<file path="src/rtl/led_mode_sched_if.sv">
// Signal bundle between the mode scheduler and its users: the host command port,
// the debounced key, the auto-rotate enable and the pattern-FSM drive outputs.
// Handshake: a host request transfers on a rising clk edge where cmd_valid && cmd_ready.
// cmd_valid and cmd_mode must be held until then. key_valid is a one-cycle pulse with no
// back-pressure.
interface led_mode_sched_if;
  logic       cmd_valid;
  logic [1:0] cmd_mode;
  logic       cmd_ready;
  logic       key_valid;
  logic [1:0] key_mode;
  logic       auto_en;
  logic [1:0] mode;
  logic       tick;
  logic       restart;
  logic       blank;
  logic [1:0] grant;
  logic       state_out;

  // Requester / observer side.
  modport master (
    output cmd_valid, cmd_mode, key_valid, key_mode, auto_en,
    input  cmd_ready, mode, tick, restart, blank, grant, state_out
  );

  // Scheduler side.
  modport slave (
    input  cmd_valid, cmd_mode, key_valid, key_mode, auto_en,
    output cmd_ready, mode, tick, restart, blank, grant, state_out
  );
endinterface

</file>
<file path="src/rtl/led_mode_sched.sv">
// Mode scheduler for the 4-LED pattern FSM. Arbitrates host, key and auto-rotate
// mode requests (host > key > auto). Every real mode change restarts the pattern
// after a BLANK_TICKS-step LEDs-off gap.
// Optional feature: define LED_SCHED_AUTO_EN to build the dwell counter and the
// auto-rotate request. Without it, auto_en is ignored.
module led_mode_sched #(
  parameter int unsigned TICK_DIV    = 12500000,
  parameter int unsigned BLANK_TICKS = 2,
  parameter int unsigned DWELL_TICKS = 16,
  parameter logic [1:0]  INIT_MODE   = 2'b00
) (
  input logic             clk,
  input logic             rst,
  led_mode_sched_if.slave sif
);
  localparam int TW = $clog2(TICK_DIV);
  localparam int BW = (BLANK_TICKS > 1) ? $clog2(BLANK_TICKS) : 1;
  localparam logic [TW-1:0] TICK_LAST  = TW'(TICK_DIV - 1);
  localparam logic [BW-1:0] BLANK_LAST = BW'(BLANK_TICKS - 1);

  localparam logic [1:0] GNT_NONE = 2'b00;
  localparam logic [1:0] GNT_HOST = 2'b01;
  localparam logic [1:0] GNT_KEY  = 2'b10;
  localparam logic [1:0] GNT_AUTO = 2'b11;

  typedef enum logic {S_RUN = 1'b0, S_BLANK = 1'b1} state_t;

  state_t        state_q;
  logic [1:0]    mode_q;
  logic          restart_q;
  logic          blank_q;
  logic [1:0]    grant_q;
  logic [TW-1:0] tcnt_q;
  logic [BW-1:0] bcnt_q;
  logic          pend_q;
  logic [1:0]    pmode_q;

  logic       is_run;
  logic       strobe;
  logic       tick_w;
  logic       key_req;
  logic [1:0] key_tgt;
  logic       auto_due;
  logic       take_host;
  logic       take_key;
  logic       take_auto;
  logic       accept;
  logic       do_switch;
  logic [1:0] req_src;
  logic [1:0] req_mode;

  assign is_run  = (state_q == S_RUN);
  assign strobe  = (tcnt_q == TICK_LAST);
  assign tick_w  = strobe & is_run & ~restart_q;
  // A fresh key pulse overrides a buffered one (last wins).
  assign key_req = sif.key_valid | pend_q;
  assign key_tgt = sif.key_valid ? sif.key_mode : pmode_q;

  assign take_host = is_run & sif.cmd_valid;
  assign take_key  = is_run & ~sif.cmd_valid & key_req;
  assign take_auto = is_run & ~sif.cmd_valid & ~key_req & auto_due;
  assign accept    = take_host | take_key | take_auto;
  assign do_switch = accept & (req_mode != mode_q);

  // Winner's source code and target mode.
  always_comb begin
    req_src  = GNT_NONE;
    req_mode = mode_q;
    if (take_host) begin
      req_src  = GNT_HOST;
      req_mode = sif.cmd_mode;
    end else if (take_key) begin
      req_src  = GNT_KEY;
      req_mode = key_tgt;
    end else if (take_auto) begin
      req_src  = GNT_AUTO;
      req_mode = mode_q + 2'd1;
    end
  end

`ifdef LED_SCHED_AUTO_EN
  localparam int DW = (DWELL_TICKS > 1) ? $clog2(DWELL_TICKS) : 1;
  localparam logic [DW-1:0] DWELL_LAST = DW'(DWELL_TICKS - 1);
  logic [DW-1:0] dwell_q;

  // An auto request that loses arbitration is simply dropped.
  assign auto_due = sif.auto_en & tick_w & (dwell_q == DWELL_LAST);

  // Dwell counter: RUN ticks since the last accepted request.
  always_ff @(posedge clk or posedge rst) begin
    if (rst) begin
      dwell_q <= '0;
    end else if (accept) begin
      dwell_q <= '0;
    end else if (tick_w) begin
      dwell_q <= (dwell_q == DWELL_LAST) ? '0 : dwell_q + DW'(1);
    end
  end
`else
  localparam int unsigned unused_dwell_ticks = DWELL_TICKS;
  logic unused_auto_en;
  assign unused_auto_en = sif.auto_en;
  assign auto_due       = 1'b0;
`endif

  // RUN/BLANK state machine with step counter, key buffer and registered outputs.
  always_ff @(posedge clk or posedge rst) begin
    if (rst) begin
      state_q   <= S_RUN;
      mode_q    <= INIT_MODE;
      restart_q <= 1'b0;
      blank_q   <= 1'b0;
      grant_q   <= GNT_NONE;
      tcnt_q    <= '0;
      bcnt_q    <= '0;
      pend_q    <= 1'b0;
      pmode_q   <= 2'b00;
    end else begin
      restart_q <= 1'b0;
      tcnt_q    <= strobe ? '0 : tcnt_q + TW'(1);
      // Consumed key clears the buffer; an unserved pulse is latched.
      if (take_key) begin
        pend_q <= 1'b0;
      end else if (sif.key_valid) begin
        pend_q  <= 1'b1;
        pmode_q <= sif.key_mode;
      end
      case (state_q)
        S_RUN: begin
          if (do_switch) begin
            state_q   <= S_BLANK;
            mode_q    <= req_mode;
            grant_q   <= req_src;
            restart_q <= 1'b1;
            blank_q   <= 1'b1;
            tcnt_q    <= '0;
            bcnt_q    <= '0;
          end
        end
        S_BLANK: begin
          if (strobe) begin
            if (bcnt_q == BLANK_LAST) begin
              state_q <= S_RUN;
              blank_q <= 1'b0;
              bcnt_q  <= '0;
            end else begin
              bcnt_q <= bcnt_q + BW'(1);
            end
          end
        end
        default: state_q <= S_RUN;
      endcase
    end
  end

  assign sif.cmd_ready = is_run;
  assign sif.mode      = mode_q;
  assign sif.tick      = tick_w;
  assign sif.restart   = restart_q;
  assign sif.blank     = blank_q;
  assign sif.grant     = grant_q;
  assign sif.state_out = (state_q == S_BLANK);
endmodule

</file>
<file path="src/flat_wrapper.sv">
// flat-port wrapper written by rule: the top's interface ports become plain ports
module led_mode_sched_flat 
#(
  parameter int unsigned TICK_DIV    = 12500000,
  parameter int unsigned BLANK_TICKS = 2,
  parameter int unsigned DWELL_TICKS = 16,
  parameter logic [1:0]  INIT_MODE   = 2'b00
)
  (clk, rst, sif_cmd_valid, sif_cmd_mode, sif_key_valid, sif_key_mode, sif_auto_en, sif_cmd_ready, sif_mode, sif_tick, sif_restart, sif_blank, sif_grant, sif_state_out);
  led_mode_sched_if sif_i ();
  input logic clk;
  input logic rst;
  input wire logic [$bits(sif_i.cmd_valid)-1:0] sif_cmd_valid;
  input wire logic [$bits(sif_i.cmd_mode)-1:0] sif_cmd_mode;
  input wire logic [$bits(sif_i.key_valid)-1:0] sif_key_valid;
  input wire logic [$bits(sif_i.key_mode)-1:0] sif_key_mode;
  input wire logic [$bits(sif_i.auto_en)-1:0] sif_auto_en;
  output wire logic [$bits(sif_i.cmd_ready)-1:0] sif_cmd_ready;
  output wire logic [$bits(sif_i.mode)-1:0] sif_mode;
  output wire logic [$bits(sif_i.tick)-1:0] sif_tick;
  output wire logic [$bits(sif_i.restart)-1:0] sif_restart;
  output wire logic [$bits(sif_i.blank)-1:0] sif_blank;
  output wire logic [$bits(sif_i.grant)-1:0] sif_grant;
  output wire logic [$bits(sif_i.state_out)-1:0] sif_state_out;
  assign sif_i.cmd_valid = sif_cmd_valid;
  assign sif_i.cmd_mode = sif_cmd_mode;
  assign sif_i.key_valid = sif_key_valid;
  assign sif_i.key_mode = sif_key_mode;
  assign sif_i.auto_en = sif_auto_en;
  assign sif_cmd_ready = sif_i.cmd_ready;
  assign sif_mode = sif_i.mode;
  assign sif_tick = sif_i.tick;
  assign sif_restart = sif_i.restart;
  assign sif_blank = sif_i.blank;
  assign sif_grant = sif_i.grant;
  assign sif_state_out = sif_i.state_out;
  led_mode_sched #(.TICK_DIV(TICK_DIV), .BLANK_TICKS(BLANK_TICKS), .DWELL_TICKS(DWELL_TICKS), .INIT_MODE(INIT_MODE)) u_core (.clk(clk), .rst(rst), .sif(sif_i));
endmodule
</file>
<file path="config.mk">
export PLATFORM = ihp-sg13g2
export DESIGN_NAME = led_mode_sched_flat
export DESIGN_NICKNAME = d
export VERILOG_FILES = /design/src/rtl/led_mode_sched_if.sv /design/src/rtl/led_mode_sched.sv /design/src/flat_wrapper.sv
export SDC_FILE = /design/constraint.sdc
export NUM_CORES = 1
export LEC_CHECK = 0
export BUFFER_PORTS_ARGS = -buffer_cell sg13g2_buf_4
export CAP_MARGIN = 20
export CORE_UTILIZATION = 30
export CTS_BUF_LIST = sg13g2_buf_8
export CTS_CLUSTER_DIAMETER = 60
export DETAILED_ROUTE_END_ITERATION = 10
export GPL_TIMING_DRIVEN = 0
export SLEW_MARGIN = 20
export SYNTH_ARGS = -nofsm -noshare
export SYNTH_HDL_FRONTEND = slang
export SYNTH_SLANG_ARGS = --single-unit
</file>
<file path="constraint.sdc">
create_clock -name clk -period 1.4 [get_ports clk]
set_input_delay 0.07 -clock clk [delete_from_list [all_inputs] [get_ports clk]]
set_output_delay 0.07 -clock clk [all_outputs]
set_load 0.05 [all_outputs]
</file>
# After elaboration in Yosys (flattened, before gate mapping)
# Index checks and enable logic that the tools add are counted.
# classes
add_sub_neg	2
eq_ne	5
n_mux	23
bitwise_logic	11
n_reduce_logical	4
# ops
op	count
$mux W24	3
$add A24 B1 Y24 const B	1
$eq A24 B24 Y1 const B	1
$mux W1	12
$mux W2	5
$and A1 B1 Y1	6
$ne A2 B2 Y1 const B	3
$pmux W1 S2	3
$reduce_and A2 Y1	2
$not A1 Y1	3
$reduce_and A3 Y1	1
$ne A2 B2 Y1	1
$or A1 B1 Y1	2
$reduce_bool A2 Y1	1
$add A1 B1 Y1 const B	1
# totals
ff_bits	35
input_bits	9
out_inout_bits	9
word_cells	54

# Logic depth before layout (Yosys ltp)
# Gate-level depths: netlist (run 1).
# depth
depth_word	9
ltp_mapped	8
depth_no_buf	5

# Worst setup path after synthesis (run 1)
# Ideal clock, no wire load.
# synth_timing
path_kind	reg2out
start	reg u_core.tcnt_q[13]
end	out sif_tick
arrival_time_ns	1.207
required_time_ns	1.330
slack_ns	0.123
stages_incl_launch_ff	5
path_buffers	0
path_cell_list	dfrbpq_1 > nand3_1 > or4_1 > or4_1 > nor3_1
# synth_via
elab_chain_len	3
# synth_lines
item	line_no	rtl
start: declaration	led_mode_sched.sv:33	logic [TW-1:0] tcnt_q;
start signal: assignment	led_mode_sched.sv:120	tcnt_q <= strobe ? '0 : tcnt_q + TW'(1);
$eq A24 B24 Y1	led_mode_sched.sv:53	assign strobe = (tcnt_q == TICK_LAST);
$and A1 B1 Y1 (2 in series)	led_mode_sched.sv:54	assign tick_w = strobe & is_run & ~restart_q;
end: declaration	flat_wrapper.sv:20	output wire logic [$bits(sif_i.tick)-1:0] sif_tick;
# No other way between the ends.

# Final worst setup path (run 1)
# Same ends and word-level chain as after synthesis.

==> results of run 1 <==
## cell type report
cell class / instances / area, µm² / share of cell area
clock inverter: 5 / 27.2 / 0.00706
sequential: 35 / 1710 / 0.444
buffer: 7 / 88.9 / 0.0230
timing repair buffer: 29 / 359 / 0.0931
clock buffer: 9 / 212 / 0.0550
inverter: 6 / 32.7 / 0.00847
multi-input combinational: 137 / 1420 / 0.369
## worst paths after layout
path	startpoint	to	depth (start not counted)
worst max-delay path	u_core.tcnt_q[13]$_DFF_PP0_	sif_tick	5
worst min-delay path	sif_key_mode[1]	u_core.pmode_q[1]$_DFFE_PP0N_	2
worst max register to register	u_core.tcnt_q[13]$_DFF_PP0_	u_core.tcnt_q[21]$_DFF_PP0_	7
worst min register to register	u_core.sif.blank$_DFFE_PP0P_	u_core.sif.blank$_DFFE_PP0P_	1
max in group asynchronous	rst	u_core.tcnt_q[21]$_DFF_PP0_	4
min in group asynchronous	rst	u_core.tcnt_q[22]$_DFF_PP0_	3
## per-stage QoR
step | TNS [ns] | cell area, µm² | hold WS (ns) | setup slack (ns)
after detailed placement | -3.24 | 3550 | 0.276 | -0.269
after global placement | 0 | 3480 | 0.273 | 0.139
after CTS | 0 | 3810 | 0.0994 | 0.0104
final | 0 | 3860 | 0.103 | 0.0961
after global routing | 0 | 3860 | 0.0964 | 0.00196
after floorplan | 0 | 3240 | 0.190 | 0.123
## per-layer routing
layer   share of wire  GRT usage  up-vias
Metal3           0.46     0.0620       31
Metal2           0.51     0.0967      603
Metal4          0.033   0.000482        0
Metal5              0          0        -
Metal1              -          -      743
## placed cells by master (no fill, tap or decap), types with 4 or more instances in the layout
cell      count
xor2_1        9
nor3_1        5
nand3_1      12
o21ai_1       8
dfrbpq_1     35
buf_8        10
nand2b_1      7
inv_1        11
buf_1        10
mux2_1        4
buf_4        23
nand2_1       8
nor4_1        4
and2_1        5
a21oi_1       5
nor2_1       32
xnor2_1      14
nand4_1       4
## registers in the layout, indices dropped and copies added, names as in the netlist
name and count:
u_core.bcnt_q 1, u_core.pend_q 1, u_core.pmode_q 2, u_core.sif.blank 1, u_core.sif.grant 2, u_core.sif.mode 2, u_core.sif.restart 1, u_core.sif.state_out 1
u_core.tcnt_q 24
## worst max-delay path, cell delays in order, from the launching register on
cell and delay [ns]:
dfrbpq_1 0.19, nand3_1 0.14, or4_1 0.24, or4_1 0.23, nor3_1 0.11, buf_4 0.16
## logic make-up after synthesis
group / after synthesis / share of synthesized area
xor gates and xnor gates: 23 / 0.103
AOI/OAI and AO/OA: 17 / 0.0520
DFF: 35 / 0.529
and+or+nand+nor: 93 / 0.257
buffers and inverters: 13 / 0.0375
muxes: 4 / 0.0224
## power breakdown
| part | internal [mW] | switching, mW |
|---|---|---|
| Sequential | 1.68 | 0.143 |
| Clock | 0.481 | 0.271 |
| Combinational | 0.329 | 0.369 |
| Total | 2.49 | 0.783 |
## what timing repair did
action / CTS / global route
resized for setup: 6 / 4
gates cloned: 0 / 0
setup endpoints to repair: 19 / 17
pin swaps: 1 / 3
hold buffers: 0 / 0
setup buffers: 1 / 2
==> key figures, run 1 <==
Finish
  • N_diodes: 0
  • Nets: 234
  • Fillers: 677
  • Layout area overhead: 18.9%
  • Layout Cells excl Fill: 228
  • Util after Layout: 0.365
  • Share of cells above drive strength 1: 0.171

GRT
  • Pin count of the biggest net entering global routing: 9
  • Initial antenna violation count: 0
  • Overflow after GRT: 0
  • GRT Total Usage: 0.0388
  • Vias in the first global route: 1442
  • First-pass GRT wire length: 8.29 mm

Placed design
  • Detail Placement HPWL: 3.66 mm
  • RePlAce Congestion: 0.445
  • Placed cell count: 211
  • PortBufs: 16

Floorplan
  • Die ar.: 19300 µm²
  • Die Y: 139 µm
  • Site row count: 27
  • Core ar.: 10600 µm²
  • Initial core utilization: 0.307
  • Top-level I/O count: 18
  • # Taps: 0
  • Die Wd: 139 µm

Clocking
  • TritonCTS clock tree: built
  • Clock buffer depth: 2
  • Total CTS buffers: 9
  • Worst-skew pair later-pin latency: 0.17 ns
  • CTS H-tree lvls: 3
  • CTS Root Cell: buf_8
  • Clock-pin slew on the worst setup and hold paths: 0.02 ns
  • CTS Sinks: 35

STA
  • Slew margin rel.: 0.888
  • Final period util: 0.931
  • Fin. Hold Viols: 0
  • Unrepaired setup endpoints after global routing: false
  • Fmax achieved: 767 MHz
  • Tmin final: 1.30 ns
  • Pins Over Slew Limit: 0
  • Clk_skew: 0.00339 ns
  • Worst Max-Slew Pin Slew: 0.282 ns
  • Max-fanout violation count: 0
  • # setup viols final: 0

Route
  • DR WL Metal4: 162 µm
  • Residual DRC: 0
  • Detail Route Metal3 WL: 2.22 mm
  • Metal2 wire length: 2.49 mm
  • First drt pass iteration count: 4
  • Post-DR wirelength/cell: 21.4 µm
  • Vias per cell: 6.04
  • Antenna Nets Post-Route: 0
  • Initial DRC Count: 89
  • Final WL: 4.87 mm
  • DR vias: 1377

Critical path
  • Capturing element type of the critical path: output pin
  • Worst Path Max Fanout: 3
  • Kind of critical path: reg -> out
  • Reg2reg setup slack: 0.11 ns
  • CP arrival: 1.23 ns
  • Critical Path RT: 1.33 ns
  • Critical Path Source Type: flip-flop

Synthesis
  • Syn Inst Count: 185
  • Syn_area_per_cell: 17.5 µm²
  • Syn Std Cell Area: 3240 µm²
  • Top cells by count, synth: dfrbpq_1, nor2_1, xnor2_1
  • Ranking of synthesized cells by area: dfrbpq_1, nor2_1, xnor2_1, xor2_1, nand3_1
  • Biggest area consumer among synthesized cells: dfrbpq_1
  • Unique cell type count in the Yosys netlist: 28
  • Yosys Warn Count: 1
  • Sequential fraction of the synthesis area: 0.529
  • Main synth FF type: dfrbpq_1
  • Mapped Nets: 194
  • Synth Register Bits: 35
  • Cell with the most instances after synthesis: dfrbpq_1
  • Post-synth top area share: 0.529

Outcome
  • Status: finished clean

Power and ir drop
  • PwrDens: 848 nW/µm²
  • Peak supply drop: 0.00508 V
  • Final total power: 3.27 mW
  • Cell leakage power: 439 nW

Worst hold path
  • Hold Path Class: in -> reg

Flow run
  • Max-cap violations: 0
No activity file was read; power rests on OpenSTA's default activity.
==> run 2: changes to the inputs <==
--- a/config.mk
+++ b/config.mk
@@ -5,13 +5,14 @@
 export SDC_FILE = /design/constraint.sdc
 export NUM_CORES = 1
 export LEC_CHECK = 0
-export BUFFER_PORTS_ARGS = -buffer_cell sg13g2_buf_4
+export BUFFER_PORTS_ARGS = -buffer_cell sg13g2_buf_2
 export CAP_MARGIN = 20
 export CORE_UTILIZATION = 30
 export CTS_BUF_LIST = sg13g2_buf_8
 export CTS_CLUSTER_DIAMETER = 60
 export DETAILED_ROUTE_END_ITERATION = 10
 export GPL_TIMING_DRIVEN = 0
+export PLACE_DENSITY_LB_ADDON = 0.08
 export SLEW_MARGIN = 20
 export SYNTH_ARGS = -nofsm -noshare
 export SYNTH_HDL_FRONTEND = slang
==> run 2 against run 1 <==
Design area decreased by 1.1%. Clock skew decreased by 0.0011 ns. Utilization decreased by 0.41 points. Critical path type unchanged. Largest power group unchanged.
==> key figures, run 2 (synthesized netlist as in run 1, its figures left out) <==
Outcome
  • Status: finished clean (unchanged)

Route
  • Metal2 wire length: 2.98 mm (was 2.49 mm)
  • Final WL: 5.69 mm (was 4.87 mm)
  • Post-DR wirelength/cell: 24.6 µm (was 21.4 µm)
  • Antenna Nets Post-Route: 0 (unchanged)
  • Detail Route Metal3 WL: 2.68 mm (was 2.22 mm)
  • Initial DRC Count: 74 (was 89)
  • Residual DRC: 0 (unchanged)
  • Vias per cell: 6.05 (was 6.04)
  • DR WL Metal4: 28 µm (was 162 µm)
  • First drt pass iteration count: 4 (unchanged)
  • DR vias: 1398 (was 1377)

Finish
  • Commonest non-fill, non-tap cell in the layout: dfrbpq_1 (unchanged)
  • Layout Cells excl Fill: 231 (was 228)
  • N_diodes: 0 (unchanged)
  • Layout area overhead: 17.6% (was 18.9%)
  • Final instance area: 3810 µm² (was 3860 µm²)
  • Most frequent cells in the layout: dfrbpq_1, nor2_1, buf_2 (was dfrbpq_1, nor2_1, buf_4)
  • Share of cells above drive strength 1: 0.173 (was 0.171)
  • Top reg by flops: u_core.tcnt_q (unchanged)
  • Largest register FFs: 24 (unchanged)
  • Nets: 237 (was 234)

STA
  • Fin. Hold Viols: 0 (unchanged)
  • Tmin final: 1.30 ns (about the same)
  • Post-Route Setup TNS: 0 ns (unchanged)
  • Slew margin rel.: 0.864 (was 0.888)
  • Max-fanout violation count: 0 (unchanged)
  • Final period util: 0.926 (was 0.931)
  • Fmax achieved: 771 MHz (was 767 MHz)
  • Min setup slack post-route: 0.103 ns (was 0.0961 ns)
  • Pins Over Slew Limit: 0 (unchanged)
  • Clk_skew: 0.00234 ns (was 0.00339 ns)
  • # setup viols final: 0 (unchanged)
  • Worst Max-Slew Pin Slew: 0.342 ns (was 0.282 ns)

Critical path
  • Kind of critical path: reg -> out (unchanged)
  • Worst Path Max Fanout: 4 (was 3)
  • Capturing element type of the critical path: output pin (unchanged)
  • CP arrival: 1.23 ns (about the same)
  • Critical Path Source Type: flip-flop (unchanged)
  • Critical Path RT: 1.33 ns (about the same)

GRT
  • Pin count of the biggest net entering global routing: 9 (unchanged)
  • Vias in the first global route: 1472 (was 1442)
  • Initial antenna violation count: 0 (unchanged)
  • First-pass GRT wire length: 9.35 mm (was 8.29 mm)
  • Metal3 global-route usage: 0.0717 (was 0.0620)
  • Metal2 Resource Use GR: 0.108 (was 0.0967)
  • GR peak layer: Metal2 (unchanged)
  • GR Metal4 Demand/Resource: 0 (was 0.000482)
  • Overflow after GRT: 0 (unchanged)
  • GRT Total Usage: 0.0438 (was 0.0388)

Placed design
  • Placed cell count: 211 (unchanged)
  • PortBufs: 16 (unchanged)
  • RePlAce Congestion: 0.436 (was 0.445)
  • Setup slack at placement: -0.252 ns (was -0.269 ns)
  • Detail Placement HPWL: 4.10 mm (was 3.66 mm)
  • Placed Area: 3460 µm² (was 3550 µm²)

Clocking
  • CTS Sinks: 35 (unchanged)
  • CTS Root Cell: buf_8 (unchanged)
  • CTS H-tree lvls: 3 (unchanged)
  • TritonCTS clock tree: built (unchanged)
  • Clock-pin slew on the worst setup and hold paths: 0.03 ns (was 0.02 ns)
  • Worst-skew pair later-pin latency: 0.17 ns (about the same)
  • Hold Buf Count CTS: 0 (unchanged)
  • Clock buffer depth: 2 (unchanged)
  • Total CTS buffers: 9 (unchanged)

Floorplan
  • # Taps: 0 (unchanged)
  • Die Y: 139 µm (unchanged)
  • Core ar.: 10600 µm² (unchanged)
  • Top-level I/O count: 18 (unchanged)
  • Die Wd: 139 µm (unchanged)
  • Initial core utilization: 0.307 (unchanged)
  • Site row count: 27 (unchanged)
  • Die ar.: 19300 µm² (unchanged)

Power and ir drop
  • Final total power: 3.27 mW (about the same)
  • Peak supply drop: 0.00541 V (was 0.00508 V)
  • Cell leakage power: 439 nW (about the same)
  • PwrDens: 857 nW/µm² (was 848 nW/µm²)

Worst hold path
  • Hold Path Class: in -> reg (unchanged)

Flow run
  • Max-cap violations: 0 (unchanged)
[run 2: cell type report]
cell class,instances,area [µm²]
Fill cell,691,6770
Sequential cell,35,1710
Multi-Input combinational cell,137,1430
Timing Repair Buffer,32,305
Clock buffer,9,212
Buffer,7,88.9
Inverter,6,32.7
Clock inverter,5,27.2
[run 2: timing repair]
| item | in CTS | in global routing |
|---|---|---|
| cloned | 0 | 0 |
| setup buffers | 1 | 5 |
| setup endpoints to repair | 21 | 17 |
| resized for setup | 7 | 6 |
| pin swaps | 1 | 6 |
[run 2: final timing paths]
path / to / start / slack, ns / depth (start not counted)
setup / recovery: sif_tick / u_core.tcnt_q[17]$_DFF_PP0_ / 0.10 / 5
hold / removal: u_core.pmode_q[1]$_DFFE_PP0N_ / sif_key_mode[1] / 0.11 / 2
setup reg to reg: u_core.tcnt_q[7]$_DFF_PP0_ / u_core.sif.state_out$_DFF_PP0_ / 0.12 / 10
hold reg to reg: u_core.tcnt_q[0]$_DFF_PP0_ / u_core.tcnt_q[0]$_DFF_PP0_ / 0.31 / 1
max in group asynchronous: u_core.tcnt_q[6]$_DFF_PP0_ / rst / 0.87 / 4
min in group asynchronous: u_core.sif.state_out$_DFF_PP0_ / rst / 0.43 / 4
[run 2: through the flow]
| stage | utilization | hold slack, ns |
|---|---|---|
| floorplan | - | 0.190 |
| global placement | 0.320 | 0.279 |
| detailed placement | 0.327 | 0.280 |
| CTS | 0.353 | 0.0984 |
| global route | 0.360 | 0.104 |
| finish | 0.360 | 0.108 |
[run 2: critical path: stages (launching register included)]
cell,delay (ns)
dfrbpq_1,0.22
nand3_1,0.16
or2_1,0.17
or4_1,0.24
nor3_1,0.11
buf_4,0.16
[run 2: routing by layer]
layer	share of wire	vias up
Metal1	-	747
Metal2	0.52	643
Metal3	0.47	8
Metal4	0.0049	0
Metal5	0	-
[run 2: power by group]
part	internal, mW	switching (mW)	total, mW
logic	0.295	0.373	0.667
clock network	0.482	0.299	0.782
registers	1.68	0.144	1.82
==> run 3: changes to the inputs <==
--- a/config.mk
+++ b/config.mk
@@ -7,11 +7,10 @@
 export LEC_CHECK = 0
 export BUFFER_PORTS_ARGS = -buffer_cell sg13g2_buf_2
 export CAP_MARGIN = 20
-export CORE_UTILIZATION = 30
+export CORE_UTILIZATION = 60
 export CTS_BUF_LIST = sg13g2_buf_8
 export CTS_CLUSTER_DIAMETER = 60
 export DETAILED_ROUTE_END_ITERATION = 10
-export GPL_TIMING_DRIVEN = 0
 export PLACE_DENSITY_LB_ADDON = 0.08
 export SLEW_MARGIN = 20
 export SYNTH_ARGS = -nofsm -noshare
==> run 3 against run 2 <==
Total power is 2.3% lower. Clock power is 2% lower. Fmax is 2.6% lower. Highest routed layer unchanged. Worst setup slack worse by 0.035 ns. Sequential power hardly changed. Count of clock-buffer cells in the layout stayed put.
==> key figures, run 3 (synthesized netlist as in run 1, its figures left out) <==
Floorplan
  • Site row count: 19 (was 27)
  • # Taps: 0 (unchanged)
  • Die Wd: 109 µm (was 139 µm)
  • Die ar.: 11800 µm² (was 19300 µm²)
  • Die Y: 109 µm (was 139 µm)
  • Top-level I/O count: 18 (unchanged)
  • Initial core utilization: 0.619 (was 0.307)
  • Core ar.: 5240 µm² (was 10600 µm²)

GRT
  • Vias in the first global route: 1421 (was 1472)
  • Overflow after GRT: 0 (unchanged)
  • Initial antenna violation count: 0 (unchanged)
  • Pin count of the biggest net entering global routing: 9 (unchanged)
  • First-pass GRT wire length: 8.78 mm (was 9.35 mm)
  • GRT Total Usage: 0.0671 (was 0.0438)

Critical path
  • Critical Path RT: 1.33 ns (about the same)
  • Capturing element type of the critical path: output pin (unchanged)
  • Worst Path Max Fanout: 3 (was 4)
  • Worst reg2reg path startpoint: u_core.tcnt_q[5]$_DFF_PP0_ (was u_core.sif.state_out$_DFF_PP0_)
  • Worst-case reg-to-reg path depth: 6 (was 10)
  • CP Launch Point: u_core.tcnt_q[13]$_DFF_PP0_ (was u_core.tcnt_q[17]$_DFF_PP0_)
  • Critical Path Source Type: flip-flop (unchanged)
  • Reg2reg setup slack: 0.14 ns (was 0.12 ns)
  • Worst r2r dst: u_core.tcnt_q[22]$_DFF_PP0_ (was u_core.tcnt_q[7]$_DFF_PP0_)
  • CP arrival: 1.26 ns (was 1.23 ns)
  • Worst Setup EP: sif_tick (unchanged)
  • Kind of critical path: reg -> out (unchanged)

STA
  • Fmax achieved: 751 MHz (was 771 MHz)
  • Post-Route Setup TNS: 0 ns (unchanged)
  • Hold_ws: 0.115 ns (was 0.108 ns)
  • Final period util: 0.952 (was 0.926)
  • Pins Over Slew Limit: 0 (unchanged)
  • Tmin final: 1.33 ns (was 1.30 ns)
  • Clk_skew: 0.00291 ns (was 0.00234 ns)
  • Fin. Hold Viols: 0 (unchanged)
  • Worst Max-Slew Pin Slew: 0.260 ns (was 0.342 ns)
  • Slew margin rel.: 0.896 (was 0.864)
  • # setup viols final: 0 (unchanged)
  • Unrepaired setup endpoints after global routing: true
  • Max-fanout violation count: 0 (unchanged)

Route
  • Antenna Nets Post-Route: 0 (unchanged)
  • Post-DR wirelength/cell: 22.6 µm (was 24.6 µm)
  • Initial DRC Count: 70 (was 74)
  • Vias per cell: 6.28 (was 6.05)
  • DR vias: 1414 (was 1398)
  • Residual DRC: 0 (unchanged)
  • Final WL: 5.08 mm (was 5.69 mm)
  • First drt pass iteration count: 4 (unchanged)

Clocking
  • Worst-skew pair later-pin latency: 0.17 ns (about the same)
  • Hold Buf Count CTS: 0 (unchanged)
  • CTS Sinks: 35 (unchanged)
  • TritonCTS clock tree: built (unchanged)
  • Total CTS buffers: 9 (unchanged)
  • Clock-pin slew on the worst setup and hold paths: 0.03 ns (about the same)
  • Clock buffer depth: 2 (unchanged)
  • CTS H-tree lvls: 3 (unchanged)
  • CTS Root Cell: buf_8 (unchanged)

Worst hold path
  • Hold Path Class: in -> reg (unchanged)

Power and ir drop
  • Sequential power share: 0.571 (was 0.557)
  • Int Power: 2.40 mW (was 2.45 mW)
  • Sw frac: 0.248 (was 0.250)
  • Cell leakage power: 115 nW (was 439 nW)
  • NetSw: 0.792 mW (was 0.816 mW)
  • PwrDens: 866 nW/µm² (was 857 nW/µm²)
  • Combinational power share: 0.189 (was 0.204)
  • Clock share of power: 0.240 (was 0.239)
  • Peak supply drop: 0.00652 V (was 0.00541 V)

Finish
  • Commonest non-fill, non-tap cell in the layout: dfrbpq_1 (unchanged)
  • Reg area: 1710 µm² (unchanged)
  • N_diodes: 0 (unchanged)
  • Top reg by flops: u_core.tcnt_q (unchanged)
  • Fillers: 264 (was 691)
  • Layout area overhead: 13.8% (was 17.6%)
  • Share of cells above drive strength 1: 0.138 (was 0.173)
  • Most frequent cells in the layout: dfrbpq_1, nor2_1, buf_2 (unchanged)
  • Area of the multi-input gates: 1420 µm² (was 1430 µm²)
  • Largest register FFs: 24 (unchanged)
  • Nets: 231 (was 237)
  • Layout Cells excl Fill: 225 (was 231)

Placed design
  • Placed cell count: 207 (was 211)
  • PortBufs: 16 (unchanged)
  • RePlAce Congestion: 0.481 (was 0.436)
  • Detail Placement HPWL: 3.68 mm (was 4.10 mm)

Flow run
  • Max-cap violations: 0 (unchanged)

Outcome
  • Status: finished clean (unchanged)
[run 3: critical path, cell delays in order (launching register included)]
cell and delay (ns):
dfrbpq_1 0.20, nand3_1 0.16, or4_1 0.22, or4_1 0.25, nor3_1 0.11, buf_4 0.16
[run 3: routing by layer]
metal	vias to the layer above	GRT usage	routed length, µm
Metal5	-	0	0
Metal4	0	0.00203	182
Metal3	33	0.0940	2060
Metal2	646	0.185	2840
Metal1	735	-	-
[run 3: stage by stage]
stage	total power [mW]	cell area [µm²]	utilization	setup slack [ns]
6_report	3.20	3690	0.704	0.0677
2_1_floorplan	2.25	3240	-	0.123
5_1_grt	3.34	3690	0.704	-0.0264
3_3_place_gp	2.39	3400	0.650	0.145
3_5_place_dp	2.41	3400	0.650	0.103
4_1_cts	3.19	3640	0.695	0.0106
[run 3: worst min-delay path by stage]
stage | startpoint | to | slack, ns | cells past startpoint
after global placement | sif_key_mode[1] | u_core.pmode_q[1]$_DFFE_PP0N_ | 0.28 | 2
after floorplan | sif_key_valid | u_core.pend_q$_DFFE_PP0P_ | 0.19 | 2
after detailed placement | sif_key_mode[1] | u_core.pmode_q[1]$_DFFE_PP0N_ | 0.28 | 2
final | sif_key_mode[1] | u_core.pmode_q[1]$_DFFE_PP0N_ | 0.11 | 2
after global routing | sif_key_mode[1] | u_core.pmode_q[1]$_DFFE_PP0N_ | 0.10 | 2
after CTS | sif_key_mode[1] | u_core.pmode_q[1]$_DFFE_PP0N_ | 0.11 | 2
[run 3: final cells by class]
| cell class | instances | area share |
|---|---|---|
| Timing Repair Buffer | 33 | 0.0772 |
| Clock inverter | 5 | 0.00737 |
| Inverter | 6 | 0.00885 |
| Clock buffer | 9 | 0.0575 |
| Sequential cell | 35 | 0.465 |
| Multi-Input combinational cell | 137 | 0.384 |
[run 3: timing repair]
| item | CTS | global route |
|---|---|---|
| gates resized for setup | 0 | 3 |
| setup endpoints to repair | 0 | 11 |
| setup buffers | 0 | 4 |
[run 3: power groups by stage]
| stage | sequential, mW | combinational [mW] | clock (mW) |
|---|---|---|---|
| 6_report | 1.83 | 0.602 | 0.767 |
| 5_1_grt | 1.85 | 0.670 | 0.828 |
| 4_1_cts | 1.82 | 0.595 | 0.775 |
| 3_5_place_dp | 1.83 | 0.586 | 0 |
| 3_3_place_gp | 1.82 | 0.570 | 0 |
| 2_1_floorplan | 1.92 | 0.330 | 0 |
